===== src/rtl/debounced_cmd_frontend.sv =====
// Push-button front end: synchronise, debounce and edge-detect NUM_CMD buttons, then queue
// priority-encoded {code, key, data} commands in a show-ahead FIFO drained by valid/ready.
module debounced_cmd_frontend #(
    parameter int NUM_CMD         = 3,
    parameter int KEY_SIZE        = 2,
    parameter int DATA_SIZE       = 4,
    parameter int DEBOUNCE_CYCLES = 16,
    parameter int EDGE            = 0,
    parameter int FIFO_DEPTH      = 4,
    parameter int CW              = $clog2(NUM_CMD + 1),
    parameter int CNTW            = $clog2(FIFO_DEPTH) + 1
) (
    input  logic                 clk,
    input  logic                 async_nreset,
    input  logic [NUM_CMD-1:0]   btn,
    input  logic [KEY_SIZE-1:0]  key,
    input  logic [DATA_SIZE-1:0] data,
    input  logic                 cmd_ready,
    input  logic                 ovf_clear,
    output logic                 cmd_valid,
    output logic [CW-1:0]        cmd_code,
    output logic [KEY_SIZE-1:0]  cmd_key,
    output logic [DATA_SIZE-1:0] cmd_data,
    output logic [CNTW-1:0]      fifo_count,
    output logic                 overflow
);
    // The counter clears instead of reaching DEBOUNCE_CYCLES, so it only ever holds 0..D-1.
    localparam int DBW = $clog2(DEBOUNCE_CYCLES);
    localparam int AW  = $clog2(FIFO_DEPTH);
    localparam logic ACTIVE_LVL = (EDGE != 0);
    localparam logic [NUM_CMD-1:0] IDLE = {NUM_CMD{~ACTIVE_LVL}};

    typedef struct packed {
        logic [CW-1:0]        code;
        logic [KEY_SIZE-1:0]  key;
        logic [DATA_SIZE-1:0] data;
    } entry_t;

    logic [NUM_CMD-1:0] sync1_q, sync1_d, sync2_q, sync2_d, stable_q, stable_d, press;
    logic [DBW-1:0]     cnt_q [NUM_CMD];
    logic [DBW-1:0]     cnt_d [NUM_CMD];
    logic               evt_valid_q, evt_valid_d;
    logic [CW-1:0]      evt_code_q, evt_code_d;
    entry_t             mem_q [FIFO_DEPTH];
    entry_t             head;
    logic [AW-1:0]      wr_ptr_q, wr_ptr_d, rd_ptr_q, rd_ptr_d;
    logic [CNTW-1:0]    count_q, count_d;
    logic               ovf_q, ovf_d;
    logic               empty, full, do_pop, do_push;

    always_comb begin
        // NOTE: every signal written here gets a default before any branch; a path that leaves one unassigned infers a latch.
        sync1_d  = btn;
        sync2_d  = sync1_q;
        stable_d = stable_q;
        press    = '0;
        for (int i = 0; i < NUM_CMD; i++) begin
            cnt_d[i] = '0;
            if (sync2_q[i] != stable_q[i]) begin
                if (cnt_q[i] == DBW'(DEBOUNCE_CYCLES - 1)) begin
                    stable_d[i] = sync2_q[i];
                    press[i]    = (sync2_q[i] == ACTIVE_LVL);
                end else begin
                    cnt_d[i] = cnt_q[i] + 1'b1;
                end
            end
        end
    end

    // Lowest-index press wins; simultaneous presses on other channels are dropped silently.
    always_comb begin
        evt_valid_d = |press;
        evt_code_d  = '0;
        for (int i = NUM_CMD - 1; i >= 0; i--) begin
            if (press[i]) evt_code_d = CW'(i + 1);
        end
    end

    always_comb begin
        empty   = (count_q == '0);
        full    = (count_q == CNTW'(FIFO_DEPTH));
        do_pop  = !empty && cmd_ready;
        do_push = evt_valid_q && (!full || do_pop);
        wr_ptr_d = do_push ? wr_ptr_q + 1'b1 : wr_ptr_q;
        rd_ptr_d = do_pop  ? rd_ptr_q + 1'b1 : rd_ptr_q;
        count_d  = count_q;
        if (do_push && !do_pop)      count_d = count_q + 1'b1;
        else if (!do_push && do_pop) count_d = count_q - 1'b1;
        ovf_d = ovf_q;
        if (ovf_clear) ovf_d = 1'b0;
        if (evt_valid_q && full && !do_pop) ovf_d = 1'b1;
        head = mem_q[rd_ptr_q];
    end

    always_ff @(posedge clk or negedge async_nreset) begin
        if (!async_nreset) begin
            sync1_q     <= IDLE;
            sync2_q     <= IDLE;
            stable_q    <= IDLE;
            for (int i = 0; i < NUM_CMD; i++) cnt_q[i] <= '0;
            evt_valid_q <= 1'b0;
            evt_code_q  <= '0;
            wr_ptr_q    <= '0;
            rd_ptr_q    <= '0;
            count_q     <= '0;
            ovf_q       <= 1'b0;
        end else begin
            // NOTE: non-blocking so every flop samples pre-edge values regardless of statement order.
            sync1_q     <= sync1_d;
            sync2_q     <= sync2_d;
            stable_q    <= stable_d;
            for (int i = 0; i < NUM_CMD; i++) cnt_q[i] <= cnt_d[i];
            evt_valid_q <= evt_valid_d;
            evt_code_q  <= evt_code_d;
            wr_ptr_q    <= wr_ptr_d;
            rd_ptr_q    <= rd_ptr_d;
            count_q     <= count_d;
            ovf_q       <= ovf_d;
        end
    end

    // NOTE: queue storage is deliberately not reset; entries are only visible while count_q covers them.
    always_ff @(posedge clk) begin
        if (do_push) mem_q[wr_ptr_q] <= {evt_code_q, key, data};
    end

    assign cmd_valid  = !empty;
    assign cmd_code   = empty ? '0 : head.code;
    assign cmd_key    = empty ? '0 : head.key;
    assign cmd_data   = empty ? '0 : head.data;
    assign fifo_count = count_q;
    assign overflow   = ovf_q;

endmodule


===== config.mk =====
export PLATFORM = ihp-sg13g2
export DESIGN_NAME = debounced_cmd_frontend
export DESIGN_NICKNAME = d
export VERILOG_FILES = /design/src/rtl/debounced_cmd_frontend.sv
export SDC_FILE = /design/constraint.sdc
export NUM_CORES = 1
export LEC_CHECK = 0
export BUFFER_PORTS_ARGS = -buffer_cell sg13g2_buf_2
export CAP_MARGIN = 10
export CORE_ASPECT_RATIO = 1.1
export CORE_MARGIN = 24
export CORE_UTILIZATION = 35
export DETAILED_ROUTE_END_ITERATION = 8
export PLACE_DENSITY = 0.65
export SYNTH_ARGS = -nofsm -noshare
export SYNTH_HDL_FRONTEND = slang
export SYNTH_SLANG_ARGS = --single-unit

===== constraint.sdc =====
create_clock -name clk -period 2.85 [get_ports clk]
set_input_delay 0.855 -clock clk [delete_from_list [all_inputs] [get_ports clk]]
set_output_delay 0.855 -clock clk [all_outputs]
set_load 0.05 [all_outputs]

==> results.sh, run 1 <==
export IMPL_outcome="finished with violations"
export IMPL_failed_checks="fanout limit"
export IMPL_holdBufCountCts=0
export IMPL_synth_comb_area_leader="multiplexers"
export IMPL_rsz0062_at_grt="false"
export IMPL_fin_nets=310
export IMPL_finalHoldViolCount=0
export IMPL_avgSynthCellArea_um2=23.7
export IMPL_worst_clock_skew_ps=3.49
export IMPL_synth_area_um2=5230
export IMPL_synth_xor_area_frac=0.0471
export IMPL_die_area_um2=29000
export IMPL_ys_flop_type="dfrbpq_1"
export IMPL_worst_setup_path_start_kind="flop"
export IMPL_path_clk_slew_ps=30
export IMPL_synth_simple_area_share=0.119
export IMPL_yosys_warnings=1
export IMPL_cts_sinks=64
export IMPL_drtIter0Drc=48
export IMPL_reg2reg_from="fifo_count[1]$_DFFE_PN0P_"
export IMPL_syn_instance_count=221
export IMPL_setup_tns_ps=0
export IMPL_tightest_slew_ps=537
export IMPL_period_share=0.804
export IMPL_htree_levels=4
export IMPL_seq_power_share=0.588
export IMPL_critPathCaptureType="output pin"
export IMPL_chipHeight_um=176
export IMPL_crit_cells=4
export IMPL_drc=0
export IMPL_critPathCapture="cmd_code[1]"
export IMPL_drt_first_pass_iters=3
export IMPL_power_frac_comb=0.109
export IMPL_cts_root_buf="buf_4"
export IMPL_via_count=1635
export IMPL_critPathTopFamily="buffers and inverters"
export IMPL_cp_max_fo=8
export IMPL_layout_commonest_cell="dfrbpq_1"
export IMPL_max_freq_ghz=0.437
export IMPL_slew_violations=0
export IMPL_grt_max_degree=17
export IMPL_port_buffers=25
export IMPL_antenna_cells=0
export IMPL_die_width_um=165
export IMPL_worst_r2r_path_depth=5
export IMPL_synth_compound_area_share=0.0187
export IMPL_leakage_nw=569
export IMPL_path_buf_inv=2
export IMPL_intPower_mw=1.82
export IMPL_hold_slack_ps=193
export IMPL_grt_first_pass_wirelength_mm=11.5
export IMPL_powerDensity_nw_per_um2=361
export IMPL_grt_ovfl_total=0
export IMPL_ys_ff_latch=64
export IMPL_cts_resized=0
export IMPL_place_congestion=0.472
export IMPL_antenna_found_initial=0
export IMPL_cpPeakStageDelay_ps=360
export IMPL_clockBufferDepth=2
export IMPL_totalWireLength_mm=7.01
export IMPL_p_sw_frac=0.155
export IMPL_clk_latency_ps=330
export IMPL_yosysSeqAreaShare=0.599
export IMPL_drive_above_1_share=0.163
export IMPL_ir_worst_vdd_mv=2.35
export IMPL_worstReg2RegEnd="mem_q[0][2]$_DFFE_PP_"
export IMPL_path_cells="buf_1 -> mux4_1 -> nor2b_1 -> buf_2"
export IMPL_synth_cell_types=31
export IMPL_slowest_stage="buf_1"
export IMPL_path_class="flop to output pin"
export IMPL_power_switching_uw=333
export IMPL_reg2reg_slack_ps=1530
export IMPL_finalSetupViolCount=0
export IMPL_slew_headroom=0.786
export IMPL_crit_required_ps=2000
export IMPL_start_util=0.361
export IMPL_coreArea_um2=14500
export IMPL_cts_tree="done"
export IMPL_synthMuxAreaShare=0.169
export IMPL_fanout_violations=1
export IMPL_num_rows=33
export IMPL_ant_nets=0
export IMPL_cts_setup_buffers=0
export IMPL_track_usage=0.0361
export IMPL_min_period_ps=2290
export IMPL_dp_hpwl_mm=5.14
export IMPL_power_frac_clock=0.304
export IMPL_fillers=847
export IMPL_maxCapViolCount=0
export IMPL_layout_common_cells="dfrbpq_1, mux2_1, tiehi"
export IMPL_vias_per_cell=5.54
export IMPL_setup_worst_path_start="rd_ptr_q[0]$_DFFE_PN0P_"
export IMPL_total_power_mw=2.15
export IMPL_num_io_pins=26
export IMPL_grt_pass1_vias=1833
export IMPL_hp_class="flop to flop"
export IMPL_syn_to_final_growth_pct=14.0
export IMPL_wire_per_inst_um=23.8
export IMPL_cp_data_arrival_time_ps=1440
export IMPL_n_tap_cell=0
export IMPL_cts_made_buffers=17
## how the worst min path moves through the flow
stage | from | to | cells after the start
after CTS | sync1_q[2]$_DFF_PN1_ | sync2_q[2]$_DFF_PN1_ | 0
after floorplan | sync1_q[0]$_DFF_PN1_ | sync2_q[0]$_DFF_PN1_ | 0
after detailed placement | sync1_q[2]$_DFF_PN1_ | sync2_q[2]$_DFF_PN1_ | 0
after global routing | sync1_q[1]$_DFF_PN1_ | sync2_q[1]$_DFF_PN1_ | 0
after global placement | sync1_q[0]$_DFF_PN1_ | sync2_q[0]$_DFF_PN1_ | 0
final | sync1_q[2]$_DFF_PN1_ | sync2_q[2]$_DFF_PN1_ | 0
## worst reg2reg max path, stage delays in order, from the launching register on
cell	delay, ps
dfrbpq_1	200
buf_1	160
nor2_2	110
nand2_2	50
nand3b_1	440
mux2_1	240
## area by class of cell
| class | instances | area, µm² | share of cell area |
|---|---|---|---|
| clock buffers | 17 | 392 | 0.0657 |
| tie cells | 32 | 232 | 0.0389 |
| repair buffers | 36 | 307 | 0.0514 |
| flip-flops and latches | 64 | 3140 | 0.526 |
| inverters | 9 | 49.0 | 0.00821 |
| multi-input cells | 137 | 1850 | 0.310 |
## kinds of logic after synthesis
group                  after synthesis
buffers and inverters               19
AND/OR/NAND/NOR                     70
XOR/XNOR                            17
AO/OA/AOI/OAI                       10
flip-flops                          64
multiplexers                        40
other                                1
## registers in the layout (all words and copies together) (netlist names)
register,count
evt_valid_q,1
sync1_q,3
stable_q,3
wr_ptr_q,2
evt_code_q,2
cnt_q,12
mem_q,32
overflow,1
fifo_count,3
sync2_q,3
rd_ptr_q,2
## metrics by stage
step           cells   util  setup slack, ps  instance area [µm²]
5_1_grt          295  0.412              445                 5970
3_5_place_dp     278  0.385              891                 5570
6_report         295  0.412              559                 5970
2_1_floorplan    252      -             1090                 5460
4_1_cts          295  0.412              536                 5970
3_3_place_gp     278  0.385              915                 5570
## cell usage after synthesis (2+ instances only)
master | count | area share
inv_1 | 9 | 0.0094
buf_1 | 2 | 0.0028
xnor2_1 | 9 | 0.025
nand4_1 | 5 | 0.010
or2_1 | 2 | 0.0035
nand2b_1 | 3 | 0.0052
nor2b_1 | 11 | 0.019
buf_4 | 2 | 0.0055
nand3b_1 | 2 | 0.0049
nor2b_2 | 2 | 0.0049
nand3_1 | 7 | 0.012
buf_8 | 4 | 0.018
nand2_1 | 11 | 0.015
dfrbpq_1 | 64 | 0.60
o21ai_1 | 7 | 0.012
nor2_1 | 18 | 0.025
nor3_1 | 4 | 0.0069
mux4_1 | 8 | 0.058
mux2_1 | 32 | 0.11
xor2_1 | 8 | 0.022
## routing by layer
| metal | vias to the layer above | global-route usage | wire length (µm) |
|---|---|---|---|
| Metal1 | 932 | - | - |
| Metal2 | 699 | 0.0878 | 3900 |
| Metal5 | - | 0 | 0 |
| Metal3 | 4 | 0.0595 | 3090 |
| Metal4 | 0 | 0 | 13 |
## power groups by stage
stage	Clock, mW	Combinational (mW)	Sequential (mW)
after floorplan	0	0.198	1.27
after global placement	0	0.234	1.27
after detailed placement	0	0.236	1.28
after CTS	0.669	0.236	1.26
after global routing	0.707	0.249	1.27
final	0.653	0.234	1.26
Note: power is estimated with default switching activity, not from simulation.
==> run 2: changes to the inputs <==
--- a/config.mk
+++ b/config.mk
@@ -11,7 +11,7 @@
 export CORE_MARGIN = 24
 export CORE_UTILIZATION = 35
 export DETAILED_ROUTE_END_ITERATION = 8
-export PLACE_DENSITY = 0.65
+export PLACE_DENSITY = 0.67
 export SYNTH_ARGS = -nofsm -noshare
 export SYNTH_HDL_FRONTEND = slang
 export SYNTH_SLANG_ARGS = --single-unit
==> constraint.sdc (replaced) <==
create_clock -name clk -period 1.93 [get_ports clk]
set_input_delay 0.579 -clock clk [delete_from_list [all_inputs] [get_ports clk]]
set_output_delay 0.579 -clock clk [all_outputs]
set_load 0.05 [all_outputs]
==> run 2 against run 1 <==
Effect of this change:
- the run still ends with fanout limit unresolved
- non-clock buffer count grew 1
- cell area grew 0.24%
- combinational power grew 44%
- first-iteration DRC count grew 33%
- critical endpoint unchanged
- die area is the same
- utilization grew 0.10 points
- sequential share of layout area shrank 0.13 points
- worst hold slack lost 1.2 ps
- critical path type unchanged
==> results.sh, run 2 (synthesis results as in run 1) <==
export IMPL_layout_commonest_cell="dfrbpq_1"
export IMPL_grt_first_pass_wirelength_mm=11.4
export IMPL_leakage_nw=565
export IMPL_min_period_ps=1780
export IMPL_path_cells="buf_4 -> mux4_1 -> nor2b_1 -> buf_2"
export IMPL_place_congestion=0.480
export IMPL_start_util=0.361
export IMPL_registers_top_by_ff_count="mem_q"
export IMPL_totalWireLength_mm=7.02
export IMPL_dp_hpwl_mm=5.10
export IMPL_critPathCaptureType="output pin"
export IMPL_fanout_violations=1
export IMPL_cp_max_fo=8
export IMPL_finalHoldViolCount=0
export IMPL_antenna_found_initial=0
export IMPL_coreArea_um2=14500
export IMPL_outcome="finished with violations"
export IMPL_wl_metal4_um=45
export IMPL_cts_root_buf="buf_4"
export IMPL_grt_use_metal2=0.0909
export IMPL_grt_use_metal4=0
export IMPL_slew_violations=0
export IMPL_grt_max_degree=17
export IMPL_htree_levels=4
export IMPL_chipHeight_um=176
export IMPL_fin_nets=311
export IMPL_powerDensity_nw_per_um2=533
export IMPL_rsz0062_at_grt="false"
export IMPL_track_usage=0.0365
export IMPL_ir_worst_vdd_mv=4.39
export IMPL_path_class="flop to output pin"
export IMPL_cp_data_arrival_time_ps=1200
export IMPL_cts_setup_buffers=0
export IMPL_die_area_um2=29000
export IMPL_period_share=0.923
export IMPL_clockBufferDepth=2
export IMPL_syn_to_final_growth_pct=14.2
export IMPL_worst_clock_skew_ps=2.69
export IMPL_finish_utilization=0.413
export IMPL_num_io_pins=26
export IMPL_cpPeakStageDelay_ps=270
export IMPL_path_clk_slew_ps=30
export IMPL_cts_tree="done"
export IMPL_drive_above_1_share=0.166
export IMPL_grt_pass1_vias=1801
export IMPL_tightest_slew_ps=532
export IMPL_fillers=854
export IMPL_hp_class="flop to flop"
export IMPL_wire_per_inst_um=23.7
export IMPL_antenna_cells=0
export IMPL_busiest_layer="Metal2"
export IMPL_maxCapViolCount=0
export IMPL_cts_sinks=64
export IMPL_grt_ovfl_total=0
export IMPL_drc=0
export IMPL_layout_common_cells="dfrbpq_1, mux2_1, tiehi"
export IMPL_metal3_usage=0.0583
export IMPL_vias_per_cell=5.66
export IMPL_slew_headroom=0.788
export IMPL_slowest_stage="mux4_1"
export IMPL_max_freq_ghz=0.561
export IMPL_failed_checks="fanout limit"
export IMPL_clk_latency_ps=330
export IMPL_n_tap_cell=0
export IMPL_num_rows=33
export IMPL_largest_reg_flops=32
export IMPL_die_width_um=165
export IMPL_worst_setup_path_start_kind="flop"
export IMPL_setup_tns_ps=0
export IMPL_cts_made_buffers=17
export IMPL_wl_metal3_mm=3.08
export IMPL_crit_required_ps=1350
export IMPL_via_count=1676
export IMPL_drtIter0Drc=64
export IMPL_top_regs="mem_q (32), cnt_q (12)"
export IMPL_finalSetupViolCount=0
export IMPL_ant_nets=0
export IMPL_drt_first_pass_iters=4
export IMPL_metal2_length_mm=3.89
export IMPL_port_buffers=25
[run 2: worst paths after layout]
kind,start,cells after the start,slack [ps],to
min in group asynchronous,async_nreset,1,480,sync1_q[2]$_DFF_PN1_
setup / recovery,rd_ptr_q[0]$_DFFE_PN0P_,4,150,cmd_code[1]
hold / removal,sync1_q[1]$_DFF_PN1_,0,190,sync2_q[1]$_DFF_PN1_
setup reg to reg,fifo_count[0]$_DFFE_PN0P_,5,600,mem_q[0][1]$_DFFE_PP_
hold reg to reg,sync1_q[1]$_DFF_PN1_,0,190,sync2_q[1]$_DFF_PN1_
max in group asynchronous,async_nreset,2,1150,rd_ptr_q[1]$_DFFE_PN0P_
[run 2: metrics by stage]
stage / setup WS (ps) / hold WS [ps] / total power, mW / instances / instance area [µm²]
after floorplan: 448 / 184 / 2.17 / 252 / 5460
after CTS: 43.3 / 192 / 3.21 / 296 / 5970
after global routing: 58.5 / 197 / 3.30 / 296 / 5980
after detailed placement: 326 / 184 / 2.23 / 279 / 5580
final: 149 / 192 / 3.18 / 296 / 5980
after global placement: 378 / 185 / 2.23 / 279 / 5580
[run 2: cell type report]
type	count	area, µm²	area share
sequential	64	3140	0.524
inverter	9	49.0	0.00819
clock buffer	17	392	0.0655
multi-input combinational	137	1850	0.309
tie	32	232	0.0388
timing repair buffer	37	321	0.0537
[run 2: what timing repair did]
| action | in CTS | in global routing |
|---|---|---|
| endpoints found under the setup margin | 0 | 2 |
| hold buffers | 0 | 0 |
| gates resized for setup | 0 | 1 |
[run 2: worst max-delay path, delay by kind of cell, from the launching register on]
kind / cells / cell delay, ps
flip-flops: 1 / 200
multiplexers: 1 / 270
AND/OR/NAND/NOR: 1 / 80
buffers and inverters: 2 / 320
[run 2: routing by layer]
layer,up-vias,part of all wire
Metal5,-,0
Metal4,0,0.0064
Metal3,15,0.44
Metal2,724,0.55
Metal1,937,-
[run 2: power breakdown]
| part | switching, mW | internal (mW) |
|---|---|---|
| logic | 0.117 | 0.219 |
| registers | 0.0370 | 1.84 |
| clock network | 0.345 | 0.623 |
| total | 0.499 | 2.69 |
==> run 3: changes to the inputs <==
--- a/config.mk
+++ b/config.mk
@@ -5,13 +5,14 @@
 export SDC_FILE = /design/constraint.sdc
 export NUM_CORES = 1
 export LEC_CHECK = 0
+export ABC_AREA = 1
 export BUFFER_PORTS_ARGS = -buffer_cell sg13g2_buf_2
 export CAP_MARGIN = 10
 export CORE_ASPECT_RATIO = 1.1
 export CORE_MARGIN = 24
-export CORE_UTILIZATION = 35
+export CORE_UTILIZATION = 50
 export DETAILED_ROUTE_END_ITERATION = 8
-export PLACE_DENSITY = 0.67
+export PLACE_DENSITY = 0.86
 export SYNTH_ARGS = -nofsm -noshare
 export SYNTH_HDL_FRONTEND = slang
 export SYNTH_SLANG_ARGS = --single-unit
==> run 3 against run 2 <==
Effect of this change:
- cell area is 1.5% higher
- critical path depth grew 3
- the flow still finishes with violations (fanout limit)
- largest power group unchanged
- clock power about the same
==> results.sh, run 3 <==
export IMPL_yosys_area_top_type="dfrbpq_1"
export IMPL_pre_cts_slack_ps=377
export IMPL_num_io_pins=26
export IMPL_tightest_slew_ps=261
export IMPL_synth_area_um2=5150
export IMPL_drc=0
export IMPL_setup_tns_ps=0
export IMPL_dp_hpwl_mm=6.01
export IMPL_finish_utilization=0.617
export IMPL_syn_instance_count=305
export IMPL_critPathTopFamily="buffers and inverters"
export IMPL_critPathCapture="cmd_data[0]"
export IMPL_syn_to_final_growth_pct=17.9
export IMPL_hold_slack_ps=196
export IMPL_setup_slack_ps=112
export IMPL_intPower_mw=2.78
export IMPL_worst_clock_skew_ps=3.42
export IMPL_reg2reg_slack_ps=750
export IMPL_power_frac_clock=0.259
export IMPL_port_buffers=25
export IMPL_registers_top_by_ff_count="mem_q"
export IMPL_totalWireLength_mm=7.85
export IMPL_chipHeight_um=154
export IMPL_crit_cells=7
export IMPL_synth_most_common_cell="dfrbpq_1"
export IMPL_power_switching_uw=957
export IMPL_worst_r2r_path_depth=5
export IMPL_path_cells="inv_2 -> buf_1 -> buf_2 -> a21oi_1 -> o21ai_1 -> a21oi_1 -> buf_2"
export IMPL_wire_per_inst_um=20.1
export IMPL_placed_cell_area_um2=5650
export IMPL_hp_class="flop to flop"
export IMPL_placed_cells=373
export IMPL_failed_checks="fanout limit"
export IMPL_setup_worst_path_start="rd_ptr_q[0]$_DFFE_PN0P_"
export IMPL_finalSetupViolCount=0
export IMPL_largest_reg_flops=32
export IMPL_fillers=492
export IMPL_cp_max_fo=7
export IMPL_yosysSeqAreaShare=0.609
export IMPL_maxCapViolCount=0
export IMPL_ys_flop_type="dfrbpq_1"
export IMPL_drive_above_1_share=0.138
export IMPL_reg2reg_from="fifo_count[0]$_DFFE_PN0P_"
export IMPL_coreArea_um2=9850
export IMPL_powerDensity_nw_per_um2=615
export IMPL_leakage_nw=273
export IMPL_layout_commonest_cell="dfrbpq_1"
export IMPL_total_power_mw=3.73
export IMPL_avgSynthCellArea_um2=16.9
export IMPL_via_count=2105
export IMPL_num_rows=27
export IMPL_finalNonFillerCells=390
export IMPL_grt_max_degree=17
export IMPL_grt_ovfl_total=0
export IMPL_rsz0062_at_grt="true"
export IMPL_slew_violations=0
export IMPL_slowest_stage="dfrbpq_1"
export IMPL_path_buf_inv=4
export IMPL_min_period_ps=1820
export IMPL_die_area_um2=22400
export IMPL_critPathCaptureType="output pin"
export IMPL_cts_sinks=64
export IMPL_cts_root_buf="buf_4"
export IMPL_top_regs="mem_q (32), cnt_q (12)"
export IMPL_max_freq_ghz=0.550
export IMPL_antenna_found_initial=0
export IMPL_synth_commonest_cells="dfrbpq_1, nand2_1, o21ai_1"
export IMPL_worst_setup_path_start_kind="flop"
export IMPL_synth_cell_types=22
export IMPL_synth_area_leaders="dfrbpq_1, o21ai_1, nand2_1"
export IMPL_cts_setup_buffers=0
export IMPL_clockBufferDepth=2
export IMPL_start_util=0.523
export IMPL_yosys_warnings=1
export IMPL_fanout_violations=1
export IMPL_path_clk_slew_ps=30
export IMPL_ir_worst_vdd_mv=5.04
export IMPL_htree_levels=4
export IMPL_finalHoldViolCount=0
export IMPL_place_congestion=0.487
export IMPL_fin_nets=405
export IMPL_antenna_cells=0
export IMPL_grt_pass1_vias=2196
export IMPL_path_class="flop to output pin"
export IMPL_worstReg2RegEnd="mem_q[0][6]$_DFFE_PP_"
export IMPL_slew_headroom=0.896
export IMPL_cpPeakStageDelay_ps=210
export IMPL_seq_power_share=0.515
export IMPL_synth_top_area_frac=0.609
export IMPL_track_usage=0.0521
export IMPL_drtIter0Drc=114
export IMPL_crit_required_ps=1350
export IMPL_cp_data_arrival_time_ps=1240
export IMPL_cts_tree="done"
export IMPL_vias_per_cell=5.40
export IMPL_wl_metal4_um=212
export IMPL_metal2_length_mm=4.46
export IMPL_ant_nets=0
export IMPL_outcome="finished with violations"
export IMPL_drt_first_pass_iters=4
export IMPL_die_width_um=145
export IMPL_layout_common_cells="dfrbpq_1, nand2_1, o21ai_1"
export IMPL_power_frac_comb=0.226
export IMPL_grt_first_pass_wirelength_mm=13.1
export IMPL_holdBufCountCts=0
export IMPL_n_tap_cell=0
export IMPL_ys_ff_latch=64
export IMPL_cts_made_buffers=17
export IMPL_period_share=0.942
export IMPL_wl_metal3_mm=3.17
export IMPL_fin_area_um2=6070
export IMPL_p_sw_frac=0.256
export IMPL_clk_latency_ps=330
==> run 3: cell types whose count changed after synthesis, moves of 14 or more <==
cell / previous run / this run
inv_1: 9 / 37
nand2b_1: 3 / 17
nand2_1: 11 / 49
o21ai_1: 7 / 46
mux2_1: 32 / 0
a21oi_1: 1 / 17
==> run 3: timing repair <==
| action | CTS | global route |
|---|---|---|
| resized for setup | 0 | 5 |
| hold endpoints to repair | 0 | 0 |
| setup endpoints to repair | 0 | 5 |
==> run 3: power groups by stage <==
| stage | combinational [mW] | clock (mW) | sequential [mW] |
|---|---|---|---|
| final | 0.846 | 0.967 | 1.92 |
| after global routing | 0.935 | 1.03 | 1.93 |
| after CTS | 0.825 | 0.983 | 1.92 |
| after detailed placement | 0.816 | 0 | 1.94 |
| after global placement | 0.804 | 0 | 1.94 |
| after floorplan | 0.531 | 0 | 1.98 |
==> run 3: area by class of cell <==
| type | count | area (µm²) | area share |
|---|---|---|---|
| multi-input combinational | 190 | 1670 | 0.275 |
| clock buffer | 17 | 392 | 0.0645 |
| tie | 32 | 232 | 0.0382 |
| inverter | 40 | 227 | 0.0373 |
| sequential | 64 | 3140 | 0.516 |
| timing repair buffer | 47 | 414 | 0.0681 |
==> run 3: how the worst min path moves through the flow <==
stage / slack, ps / to / cells after the start / from
final: 200 / sync2_q[1]$_DFF_PN1_ / 0 / sync1_q[1]$_DFF_PN1_
after global routing: 210 / sync2_q[0]$_DFF_PN1_ / 0 / sync1_q[0]$_DFF_PN1_
after CTS: 200 / sync2_q[1]$_DFF_PN1_ / 0 / sync1_q[1]$_DFF_PN1_
after detailed placement: 190 / sync2_q[1]$_DFF_PN1_ / 0 / sync1_q[1]$_DFF_PN1_
after global placement: 180 / sync2_q[1]$_DFF_PN1_ / 0 / sync1_q[1]$_DFF_PN1_
after floorplan: 180 / sync2_q[0]$_DFF_PN1_ / 0 / sync1_q[0]$_DFF_PN1_
==> run 3: metal layers <==
metal   global-route usage  vias up  share of wire
Metal1                   -     1166              -
Metal2               0.139      902           0.57
Metal3              0.0762       37           0.40
Metal4             0.00123        0          0.027
Metal5                   0        -              0
==> run 3: worst reg2reg max path, stage delays in order (launching register included) <==
cell      delay, ps
dfrbpq_1        220
nor2_2           90
a21oi_2         160
nand3_1         280
buf_1           190
o21ai_1         100
==> run 3: logic make-up after synthesis <==
group	share of synthesized area
AND/OR/NAND/NOR	0.186
flip-flops	0.609
XOR/XNOR	0.0254
other	0.00141
AO/OA/AOI/OAI	0.114
buffers and inverters	0.0648
